==> config.mk <==
export PLATFORM = ihp-sg13g2
export DESIGN_NAME = sobel_window
export DESIGN_NICKNAME = d
export VERILOG_FILES = /design/src/rtl/sobel_window.sv
export SDC_FILE = /design/constraint.sdc
export NUM_CORES = 1
export LEC_CHECK = 0
export BUFFER_PORTS_ARGS = -buffer_cell sg13g2_buf_4
export CORE_AREA = 22 22 208 211
export CTS_BUF_LIST = sg13g2_buf_2 sg13g2_buf_4 sg13g2_buf_8
export DETAILED_ROUTE_END_ITERATION = 8
export DIE_AREA = 0 0 230 233
export SETUP_SLACK_MARGIN = 0.4
export SKIP_CTS_REPAIR_TIMING = 1
export SKIP_LAST_GASP = 1
export SYNTH_ARGS = -nofsm -noshare
export SYNTH_HDL_FRONTEND = slang
export SYNTH_SLANG_ARGS = --single-unit
==> constraint.sdc <==
create_clock -name clk -period 2.2 [get_ports clk]
set_input_delay 0.11 -clock clk [delete_from_list [all_inputs] [get_ports clk]]
set_output_delay 0.11 -clock clk [all_outputs]
set_load 0.01 [all_outputs]
==> src/rtl/sobel_window.sv <==
// sobel_window: 3x3 Sobel |Gx|+|Gy| edge filter over line-buffer column taps.
// Three-stage pipeline (window, gradients, magnitude); sync signals delayed to match.
module sobel_window #(
    parameter int                    COLORDEPTH = 8,
    parameter bit                    BINARY     = 1'b0,
    parameter logic [COLORDEPTH+2:0] THRESHOLD  = (COLORDEPTH+3)'(64)
) (
    input  logic                  clk,
    input  logic                  rst,
    input  logic [COLORDEPTH-1:0] tap_i [2:0],
    input  logic                  dv_i,
    input  logic                  hs_i,
    input  logic                  vs_i,
    output logic [COLORDEPTH-1:0] data_o,
    output logic                  dv_o,
    output logic                  hs_o,
    output logic                  vs_o
);
    localparam int W = COLORDEPTH;

    logic [W-1:0]        r_win [3][3];
    logic [1:0]          r_col, r_row;
    logic                r_ok1, r_ok2;
    logic [2:0]          r_dv, r_hs, r_vs;
    logic signed [W+2:0] r_gx, r_gy;
    logic [W-1:0]        r_data;
    logic [W+2:0]        w_mag;
    logic [W-1:0]        w_pix;

    function automatic logic [W+1:0] tri_sum(input logic [W-1:0] a, b, c);
        return (W+2)'(a) + ((W+2)'(b) << 1) + (W+2)'(c);
    endfunction

    function automatic logic signed [W+2:0] diff(input logic [W+1:0] p, m);
        return $signed({1'b0, p}) - $signed({1'b0, m});
    endfunction

    function automatic logic [W+2:0] abs_val(input logic signed [W+2:0] v);
        return v[W+2] ? $unsigned(-v) : $unsigned(v);
    endfunction

    always_comb begin
        w_mag = abs_val(r_gx) + abs_val(r_gy);
        w_pix = BINARY ? (w_mag >= THRESHOLD ? '1 : '0) : (|w_mag[W+2:W] ? '1 : w_mag[W-1:0]);
    end

    // r_dv[0]/r_vs[0] double as the previous-cycle samples for edge detection
    always_ff @(posedge clk) begin
        if (rst) begin
            for (int r = 0; r < 3; r++)
                for (int c = 0; c < 3; c++)
                    r_win[r][c] <= '0;
            r_col  <= '0;
            r_row  <= '0;
            r_ok1  <= 1'b0;
            r_ok2  <= 1'b0;
            r_gx   <= '0;
            r_gy   <= '0;
            r_data <= '0;
            r_dv   <= '0;
            r_hs   <= '0;
            r_vs   <= '0;
        end else begin
            for (int r = 0; r < 3; r++) begin
                r_win[r][0] <= dv_i ? tap_i[r] : '0;
                r_win[r][1] <= dv_i ? r_win[r][0] : '0;
                r_win[r][2] <= dv_i ? r_win[r][1] : '0;
            end
            r_col <= !dv_i ? 2'd0 : (r_col == 2'd2 ? r_col : r_col + 2'd1);
            if (vs_i && !r_vs[0])
                r_row <= 2'd0;
            else if (!dv_i && r_dv[0] && r_row != 2'd2)
                r_row <= r_row + 2'd1;
            r_ok1  <= dv_i && r_col == 2'd2 && r_row == 2'd2;
            r_ok2  <= r_ok1;
            r_gx   <= diff(tri_sum(r_win[0][0], r_win[1][0], r_win[2][0]),
                           tri_sum(r_win[0][2], r_win[1][2], r_win[2][2]));
            r_gy   <= diff(tri_sum(r_win[0][0], r_win[0][1], r_win[0][2]),
                           tri_sum(r_win[2][0], r_win[2][1], r_win[2][2]));
            r_data <= (r_ok2 && r_dv[1]) ? w_pix : '0;
            r_dv   <= {r_dv[1:0], dv_i};
            r_hs   <= {r_hs[1:0], hs_i};
            r_vs   <= {r_vs[1:0], vs_i};
        end
    end

    assign data_o = r_data;
    assign dv_o   = r_dv[2];
    assign hs_o   = r_hs[2];
    assign vs_o   = r_vs[2];
endmodule

; After elaboration in Yosys (flattened, before gate mapping)
; Memory sizes are Yosys's and may differ from the RTL's.
; Cells that the tools add are included.
[totals]
regBits = 45
mem_bits_rw = 72
input_bits = 29
out_inout_bits = 11
memories = 1
[memory_table]
columns = name, depth, width, read_ports, rd_clocked_by_memory_dff, write_ports, line_no
row1 = r_win, 3, 24, 3, 0, 3, 21  ; logic [W-1:0] r_win [3][3];
[op_classes]
add_sub_neg = 15
eq_ne = 3
muxes = 24
bitwise_logic = 11
n_reduce_logical = 12
[op_table]
columns = op, n
row1 = $mux 8, 19
row2 = $add 10x8->10, 4
row3 = $add 8x9->10, 4
row4 = $mux 11, 2
row5 = $neg 11->11, 2
row6 = $sub 10x10->11, 2
row7 = $add 11x11->11, 1
row8 = $or 1x1->1, 9
row9 = $logic_and 1x1->1, 6
row10 = $reduce_or 2->1, 3
row11 = $add 2x1->2 const B, 2
row12 = $eq 2x2->1 const B, 2
row13 = $mux 1, 3
row14 = $reduce_or 3->1, 1
row15 = $logic_not 1->1, 2
row16 = $ne 2x2->1 const B, 1
row17 = $not 1->1, 2

; Depth between registers and ports, before layout
; Gate-level depths: netlist (run 1).
[depth]
word_depth = 5
depth_mapped = 17
depth_no_buf = 13

; Worst setup path before layout (run 1)
; OpenSTA, ideal clock, no wires.
[synth_timing]
path_type = register -> register
start = mem r_win[0][57] in the netlist's numbering
end = reg r_gy[10]
t_arrival_ns = 2.087
path_slack_ns = -0.006
stages_incl_launch_ff = 15
period_less_slack_ns = 2.206
path_cell_list = dfrbpq_1 > buf_16 > o21ai_1 > nand2_2 > xnor2_1 > xnor2_1 > o21ai_1 > a221oi_1 > a22oi_1 > a221oi_1 > o21ai_1 > and2_2 > o21ai_1 > nand3_1 > a21o_1
[synth_rtl]
columns = item, line_no
row1 = start: declaration, 21
row2 = end signal: assignment, 78  ; r_gy <= diff(tri_sum(r_win[0][0], r_win[0][1], r_win[0][2]),
row3 = end: declaration, 25  ; logic signed [W+2:0] r_gx, r_gy;

==> flow_summary.yaml, run 1 <==
outcome:
  status: "finished with violations"
  violations: "max-fanout violations, negative setup slack"
grt:
  grt.total_usage_pct: 6.319
  grt_start_max_net_pins: 17
  grt_pass1_vias: 7248
  gr-total-overflow: 0
  grt_antenna_before_repair: 0
  grt_pass1_wl_um: 41050
critical_path:
  crit_start: "r_win[0][17]"
  path_max_fanout: 3
  worstPathArrival_ns: 2.49
  reg2reg_from: "r_win[0][17]"
  crit_path_end_kind: "flip-flop"
  crit_type: "reg2reg"
  crit_required_ns: 2.39
  cp_slowest_cell: "dfrbpq_2"
  cp-start-kind: "flip-flop"
  max_stage_delay_ns: 0.20
  crit_top_cell: "buf_1"
timing:
  fin_ws_ns: -0.1082
  finalHoldViolations: 0
  slew_headroom_pct: 85.21
  worst_pin_slew_ns: 0.3709
  hold_slack_ns: 0.1294
  clock.fmax_ghz: 0.4332
  fin_crit_sh_pct: 104.9
  slew_viol_final: 0
  rsz0062_at_grt: "true"
  setup_viol: 3
  period_minus_slack_ns: 2.308
  drv_fanout: 1
  finClkSkew_ns: 0.004876
  tns_ns: -0.1454
job:
  maxCapViolCount: 0
place:
  port_buffers: 39
  detailed_place.area_sq_um: 16840
  dp_slack_ns: -0.09088
  dpl.cell_count: 1270
  hpwl_um: 19390
  gp_congestion: 0.4812
final_layout:
  num-fill-cells: 1989
  finalNonFillerCells: 1436
  layout_commonest_cell: "buf_1"
  final_cell_area_sq_um: 19360
  nNetsFinal: 1455
  layout_common_cells: "buf_1, xnor2_1, tiehi, nor2_1, dfrbpq_1"
  drive_gt1_share_pct: 12.05
  antenna_cells: 0
  syn_to_final_growth_pct: 26.20
  fin_util_pct: 56.26
synthesis:
  synth_cells: 1074
  ys_seq_elements: 116
  yosysSeqAreaShare_pct: 37.05
  syn_avg_cell_area_sq_um: 14.28
  ys_warn_count: 2
  synth_cell_types: 35
  synth_top_area_cell: "dfrbpq_1"
  netlist_area_sq_um: 15340
  synthTopCellsByArea: "dfrbpq_1, xnor2_1, nor2_1"
  yosysTopAreaCellShare_pct: 37.05
clocking:
  clock_latency_ns: 0.30
  cts_inserted_buffers: 49
  ctsHtreeMaxLevel: 5
  tritoncts: "built"
  cts.clk_slew.worst_paths_ns: 0.03
  cts.sinks: 116
  ctsLongestPathBuffers: 3
  cts_root_buf: "buf_8"
drt:
  ant_nets: 0
  wl_per_cell_um: 18.28
  via_per_inst: 5.304
  num_vias: 7617
  route.detailed.drc: 0
  dr.pass1.iters: 4
  wl_um: 26250
  drt_iter0_drc: 239
floorplan:
  dieWidth_um: 230
  num_rows: 49
  tap_cells: 0
  io_pins: 40
  die-area_sq_um: 53590
  start_util_pct: 44.58
  dieHeight_um: 233
  core_area_sq_um: 34410
power_and_ir_drop:
  switching_share_pct: 21.86
  p_sw_mw: 1.496
  finalPower_mw: 6.843
  p_clk_share_pct: 35.1
  p_comb_share_pct: 19.4
  p_leak_nw: 1042
  power.density_nw_per_um2: 353.5
  power_frac_seq_pct: 45.6
  intPower_mw: 5.346
  ir_drop_uv: 8322
worst_hold_path:
  worst_hold_startpoint: "dv_i"
  hp-class: "in2reg"
==> final timing paths <==
path                                endpoint  slack (ns)  cells after the start
worst min register to register  r_win[0][24]        0.25                      1
worst max-delay path             r_win[0][9]       -0.11                     29
worst max register to register   r_win[0][9]       -0.11                     29
worst min-delay path                r_row[1]        0.13                      5
==> power groups by stage <==
stage          logic [mW]  clock network (mW)  registers (mW)
2_1_floorplan       0.943                   0            3.10
3_3_place_gp         1.10                   0            3.13
3_5_place_dp         1.13                   0            3.13
4_1_cts              1.13                2.44            3.11
5_1_grt              1.48                2.56            3.13
6_report             1.33                2.40            3.12
==> cell families (layout without fill, tap and decap cells) <==
| kind of cell | after synthesis | in the layout | share of synthesized area (%) |
|---|---|---|---|
| AND/OR/NAND/NOR | 445 | 445 | 24.96 |
| AO/OA/AOI/OAI | 223 | 223 | 14.86 |
| XOR/XNOR | 153 | 153 | 14.48 |
| buffers and inverters | 123 | 370 | 7.062 |
| flip-flops | 116 | 116 | 37.05 |
| multiplexers | 13 | 13 | 1.538 |
| other | 1 | 116 | 0.04732 |
==> final cells by class <==
class	instances	area (sq um)	share of cell area, %
flip-flops and latches	116	5719	29.54
inverters	40	219.5	1.134
multi-input cells	834	8727	45.08
clock buffers	49	1156	5.971
repair buffers	269	2629	13.58
tie cells	116	841.9	4.349
clock inverters	12	65.32	0.3374
==> state kept, by name, indices dropped and copies added (netlist names) <==
| register | count |
|---|---|
| r_gx | 11 |
| data_o | 8 |
| r_vs | 3 |
| r_row | 2 |
| r_dv | 3 |
| r_win | 72 |
| r_col | 2 |
| r_hs | 3 |
| r_ok2 | 1 |
| r_gy | 10 |
| r_ok1 | 1 |
==> routing by layer <==
metal / up-vias / global-route usage (%) / routed length (um)
Metal1: 4256 / - / -
Metal2: 3231 / 15.28 / 14440
Metal3: 130 / 10.40 / 11230
Metal5: - / 0 / 0
Metal4: 0 / 0.06517 / 575
==> worst max-delay path, delay by kind of cell (launching register included) <==
kind	cells	cell delay, ns
AND/OR/NAND/NOR	1	0.08
buffers and inverters	28	1.92
flip-flops	1	0.20
==> synth_stat cells, drive strengths merged <==
library cell,count
a21o,21
a21oi,85
a221oi,25
a22oi,19
and2,79
and3,7
and4,4
buf,83
dfrbpq,116
inv,40
mux2,13
nand2,66
nand2b,31
nand3,26
nand3b,3
nand4,5
nor2,118
nor2b,39
nor3,29
nor4,8
o21ai,73
or2,23
or3,6
or4,1
tiehi,1
xnor2,121
xor2,32
(Power assumes the default switching activity.)
==> run 2, diff against run 1 <==
- CELL_PAD_IN_SITES_DETAIL_PLACEMENT: unset -> 0
- CELL_PAD_IN_SITES_GLOBAL_PLACEMENT: unset -> 1
- PLACE_DENSITY_LB_ADDON: unset -> 0.1
==> run 2 against run 1 <==
The flow still finishes with violations (max-fanout violations, negative setup slack). Count of clock-buffer cells in the layout unchanged. Via count shrank 2.5%. Register-to-register slack improved by 0.10 ns. Critical path type unchanged.
==> flow_summary.yaml, run 2 (synthesis gave the netlist of run 1 again) <==
grt:
  grt_pass1_vias: 7462
  grt_start_max_net_pins: 17
  gr-total-overflow: 0
  grt_pass1_wl_um: 42820
  grt_antenna_before_repair: 0
  grt.total_usage_pct: 6.601
drt:
  wl_metal2_um: 14260
  via_per_inst: 5.259
  drt_iter0_drc: 262
  ant_nets: 0
  num_vias: 7426
  route.detailed.drc: 0
  dr.pass1.iters: 4
  wl_per_cell_um: 18.73
  dr_wl_metal3_um: 11870
  wl_um: 26450
  wl_metal4_um: 320
final_layout:
  final_cell_area_sq_um: 19180
  largest-register: "r_win"
  nNetsFinal: 1431
  drive_gt1_share_pct: 12.39
  antenna_cells: 0
  num-fill-cells: 1995
  syn_to_final_growth_pct: 25.03
  largest_reg_flops: 72
  layout_common_cells: "buf_1, xnor2_1, nor2_1, tiehi, dfrbpq_1"
  layout_commonest_cell: "buf_1"
  finalNonFillerCells: 1412
  top_regs: "r_win: 72 flops, r_gx: 11 flops, r_gy: 10 flops"
timing:
  finClkSkew_ns: 0.007706
  fin_ws_ns: -0.008331
  setup_viol: 2
  slew_headroom_pct: 88.07
  rsz0062_at_grt: "true"
  worst_pin_slew_ns: 0.2990
  slew_viol_final: 0
  period_minus_slack_ns: 2.208
  drv_fanout: 1
  fin_crit_sh_pct: 100.4
  finalHoldViolations: 0
  clock.fmax_ghz: 0.4528
place:
  port_buffers: 39
  detailed_place.area_sq_um: 17000
  dp_slack_ns: -0.09568
  dpl.cell_count: 1289
  gp_congestion: 0.4766
  hpwl_um: 19980
critical_path:
  worstRegToRegCells: 15
  worstReg2RegEnd: "r_gy[9]"
  crit_type: "reg2reg"
  cp.depth: 15
  crit_required_ns: 2.38
  cp_slowest_cell: "xnor2_1"
  cp-start-kind: "flip-flop"
  max_stage_delay_ns: 0.21
  crit_start: "r_win[0][17]"
  cp_num_buf_inv: 2
  reg2reg_from: "r_win[0][17]"
  cp_cell_sequence: "buf_2 > xnor2_1 > xnor2_1 > xnor2_1 > a22oi_1 > nand3_1 > a21o_2 > a22oi_1 > a221oi_1 > o21ai_1 > and2_2 > o21ai_1 > buf_2 > a21oi_2 > mux2_1"
  setup.worst_path.end: "r_gy[9]"
  r2r_slack_ns: -0.008
  path_max_fanout: 5
  cpLargestDelayFamily: "compound AO/OA/AOI/OAI gates"
  crit_top_cell: "xnor2_1"
  crit_path_end_kind: "flip-flop"
  worstPathArrival_ns: 2.39
power_and_ir_drop:
  p_clk_share_pct: 35.4
  intPower_mw: 5.326
  switching_share_pct: 22.00
  ir_drop_uv: 6561
  power_frac_seq_pct: 45.6
  p_comb_share_pct: 19.0
  power.density_nw_per_um2: 356.1
  finalPower_mw: 6.830
  p_sw_mw: 1.502
  p_leak_nw: 1049
clocking:
  cts_root_buf: "buf_8"
  cts.sinks: 116
  tritoncts: "built"
  ctsLongestPathBuffers: 3
  cts_inserted_buffers: 49
  clock_latency_ns: 0.30
  ctsHtreeMaxLevel: 5
  cts.clk_slew.worst_paths_ns: 0.03
floorplan:
  core_area_sq_um: 34410
  tap_cells: 0
  start_util_pct: 44.58
  num_rows: 49
  dieHeight_um: 233
  io_pins: 40
  dieWidth_um: 230
  die-area_sq_um: 53590
outcome:
  status: "finished with violations"
  violations: "max-fanout violations, negative setup slack"
job:
  maxCapViolCount: 0
worst_hold_path:
  hp-class: "in2reg"
run 2: cell count changes in the layout (fill, tap and decap cells not counted), moves of 2 or more:
cell,previous run,this run
nor3_1,25,21
buf_2,19,24
buf_1,176,149
nor3_2,4,8
buf_8,55,53
dfrbpq_1,96,101
dfrbpq_2,20,15
run 2: worst min-delay path by stage:
stage / startpoint / endpoint / slack [ns] / cells past startpoint
floorplan: tap_i[0] / r_win[0][16] / 0.20 / 1
global placement: r_win[0][32] / r_win[0][24] / 0.25 / 1
detailed placement: r_win[0][39] / r_win[0][31] / 0.25 / 1
CTS: tap_i[8] / r_win[0][40] / -0.07 / 2
global route: dv_i / r_win[0][8] / 0.14 / 3
finish: dv_i / r_win[0][8] / 0.14 / 3
run 2: area by class of cell:
cell class              count  area, sq um  area share, %
multi-input cells         834         8758          45.67
flip-flops and latches    116         5710          29.77
repair buffers            245         2429          12.67
clock buffers              49         1156          6.026
tie cells                 116        841.9          4.390
inverters                  40        217.7          1.135
clock inverters            12        65.32         0.3406
run 2: per-stage QoR:
step	TNS [ns]	hold WS [ns]	utilization [%]
floorplan	0	0.1965	-
global placement	-0.008282	0.2453	49.42
detailed placement	-0.2686	0.2479	49.42
CTS	-0.3548	-0.06956	52.97
global route	-1.339	0.1428	55.74
finish	-0.009298	0.1418	55.74
run 2: power by group through the flow:
stage               Combinational, mW  Clock (mW)  Sequential (mW)
floorplan                       0.943           0             3.10
global placement                 1.13           0             3.13
detailed placement               1.14           0             3.13
CTS                              1.15        2.47             3.11
global route                     1.45        2.59             3.13
finish                           1.30        2.42             3.11
run 2: worst min-delay path, cell delays in order:
cell,delay [ns]
buf_4,0.06
nand2b_1,0.16
nor2_1,0.07
run 2: metal layers:
layer / vias up / track usage (%) / share of wire (%)
Metal4: 2 / 0 / 1.2
Metal1: 4204 / - / -
Metal3: 70 / 11.36 / 45
Metal5: - / 0 / 0.0076
Metal2: 3150 / 15.41 / 54
==> run 3, diff against run 2 <==
- CORE_AREA: 22 22 208 211 -> 18 18 204 207
- DIE_AREA: 0 0 230 233 -> 0 0 222 225
==> run 3 against run 2 <==
The flow still finishes with violations (max-fanout violations, negative setup slack). Via count rose by 0.71%. Count of clock-buffer cells in the layout did not move. Core utilization rose by 0.12 points. Setup slack got worse by 0.024 ns. Highest routed layer unchanged.
==> flow_summary.yaml, run 3 (synthesis gave the netlist of run 1 again) <==
outcome:
  status: "finished with violations"
  violations: "max-fanout violations, negative setup slack"
floorplan:
  dieHeight_um: 225
  start_util_pct: 44.58
  tap_cells: 0
  num_rows: 49
  core_area_sq_um: 34410
  dieWidth_um: 222
  die-area_sq_um: 49950
  io_pins: 40
place:
  port_buffers: 39
  hpwl_um: 19590
  dpl.cell_count: 1286
  gp_congestion: 0.4628
  dp_slack_ns: -0.08347
worst_hold_path:
  hp-class: "in2reg"
  hold_path_depth: 3
  hold_end: "r_win[0][38]"
  worst_hold_startpoint: "dv_i"
power_and_ir_drop:
  intPower_mw: 5.309
  power_frac_seq_pct: 45.7
  p_leak_nw: 1044
  p_clk_share_pct: 35.6
  power.density_nw_per_um2: 354.4
  ir_drop_uv: 9803
  finalPower_mw: 6.812
  p_sw_mw: 1.502
  switching_share_pct: 22.05
  p_comb_share_pct: 18.6
drt:
  via_per_inst: 5.267
  route.detailed.drc: 0
  ant_nets: 0
  drt_iter0_drc: 257
  wl_per_cell_um: 18.41
  wl_um: 26140
  dr.pass1.iters: 4
  num_vias: 7479
grt:
  gr-total-overflow: 0
  grt_start_max_net_pins: 17
  grt_antenna_before_repair: 0
  grt_pass1_vias: 7426
  grt.total_usage_pct: 7.029
  grt_pass1_wl_um: 42460
timing:
  fin_crit_sh_pct: 101.5
  fin_ws_ns: -0.03273
  setup_viol: 3
  clock.fmax_ghz: 0.4479
  slew_viol_final: 0
  finClkSkew_ns: 0.01274
  slew_headroom_pct: 88.27
  rsz0062_at_grt: "true"
  drv_fanout: 2
  worst_pin_slew_ns: 0.2941
  finalHoldViolations: 0
  period_minus_slack_ns: 2.233
clocking:
  ctsLongestPathBuffers: 3
  ctsHtreeMaxLevel: 5
  tritoncts: "built"
  cts_inserted_buffers: 49
  cts.clk_slew.worst_paths_ns: 0.03
  cts.sinks: 116
  cts_root_buf: "buf_8"
  clock_latency_ns: 0.31
final_layout:
  layout_commonest_cell: "buf_1"
  layout_common_cells: "buf_1, xnor2_1, nor2_1, tiehi, dfrbpq_1"
  largest-register: "r_win"
  syn_to_final_growth_pct: 25.30
  finalNonFillerCells: 1420
  top_regs: "r_win: 72 flops, r_gx: 11 flops, r_gy: 10 flops"
  fin_util_pct: 55.86
  nNetsFinal: 1438
  largest_reg_flops: 72
  num-fill-cells: 2016
  drive_gt1_share_pct: 12.19
critical_path:
  r2r_slack_ns: -0.03
  crit_required_ns: 2.38
  crit_type: "reg2reg"
  reg2reg_from: "r_win[0][64]"
  path_max_fanout: 6
  worstPathArrival_ns: 2.41
  crit_start: "r_win[0][64]"
  worstReg2RegEnd: "r_gx[10]"
  crit_path_end_kind: "flip-flop"
  worstRegToRegCells: 14
  cp-start-kind: "flip-flop"
job:
  maxCapViolCount: 0
[run 3: cell types whose count changed in the layout (fill, tap and decap cells not counted), sizes merged]
cell / before / now
buf: 267 / 273
antennanp: 0 / 1
dlygate4sd3: 27 / 28
[run 3: area by class of cell]
class	count	area [sq um]	area share, %
diodes	1	5.443	0.02832
clock buffers	49	1156	6.013
clock inverters	12	65.32	0.3398
inverters	40	219.5	1.142
multi-input cells	834	8733	45.44
flip-flops and latches	116	5712	29.72
tie cells	116	841.9	4.380
repair buffers	252	2488	12.94
[run 3: power by group through the flow]
stage	Sequential, mW	Clock [mW]	Combinational, mW
after detailed placement	3.13	0	1.15
after global placement	3.13	0	1.13
after CTS	3.11	2.47	1.15
after floorplan	3.10	0	0.943
after global routing	3.13	2.60	1.42
final	3.11	2.43	1.27
[run 3: worst max path at each step]
stage,cells after the start,slack [ns],endpoint
6_report,14,-0.03,r_gx[10]
5_1_grt,14,-0.23,r_gx[9]
3_5_place_dp,14,-0.08,r_gx[10]
4_1_cts,14,-0.09,r_gx[9]
2_1_floorplan,14,0.08,r_gy[9]
3_3_place_gp,16,0.02,r_gx[9]
[run 3: metal layers]
layer   GRT usage, %  up-vias  share of wire, %  wire length [um]
Metal1             -     4217                 -                 -
Metal2         16.23     3174                53             13980
Metal3         12.21       86                45             11830
Metal4             0        2               1.3               328
Metal5             0        -             0.027                 7
[run 3: metrics by stage]
| stage | setup TNS, ns | hold slack [ns] | instance area (sq um) |
|---|---|---|---|
| floorplan | 0 | 0.1965 | 16200 |
| global placement | 0 | 0.2452 | 16980 |
| detailed placement | -0.2037 | 0.2471 | 16980 |
| CTS | -0.2215 | -0.07467 | 18200 |
| global route | -1.315 | 0.09478 | 19210 |
| finish | -0.06325 | 0.1171 | 19220 |
[run 3: critical path, cell delays in order (launching register included)]
cell and delay, ns:
dfrbpq_1 0.24, nor2b_1 0.21, buf_1 0.14, and2_1 0.10, o21ai_1 0.16, a221oi_1 0.23, nor4_2 0.08, o21ai_1 0.06
buf_2 0.13, nand2b_1 0.08, nand4_1 0.16, o21ai_1 0.13, nand4_1 0.20, o21ai_1 0.13, a21oi_1 0.07
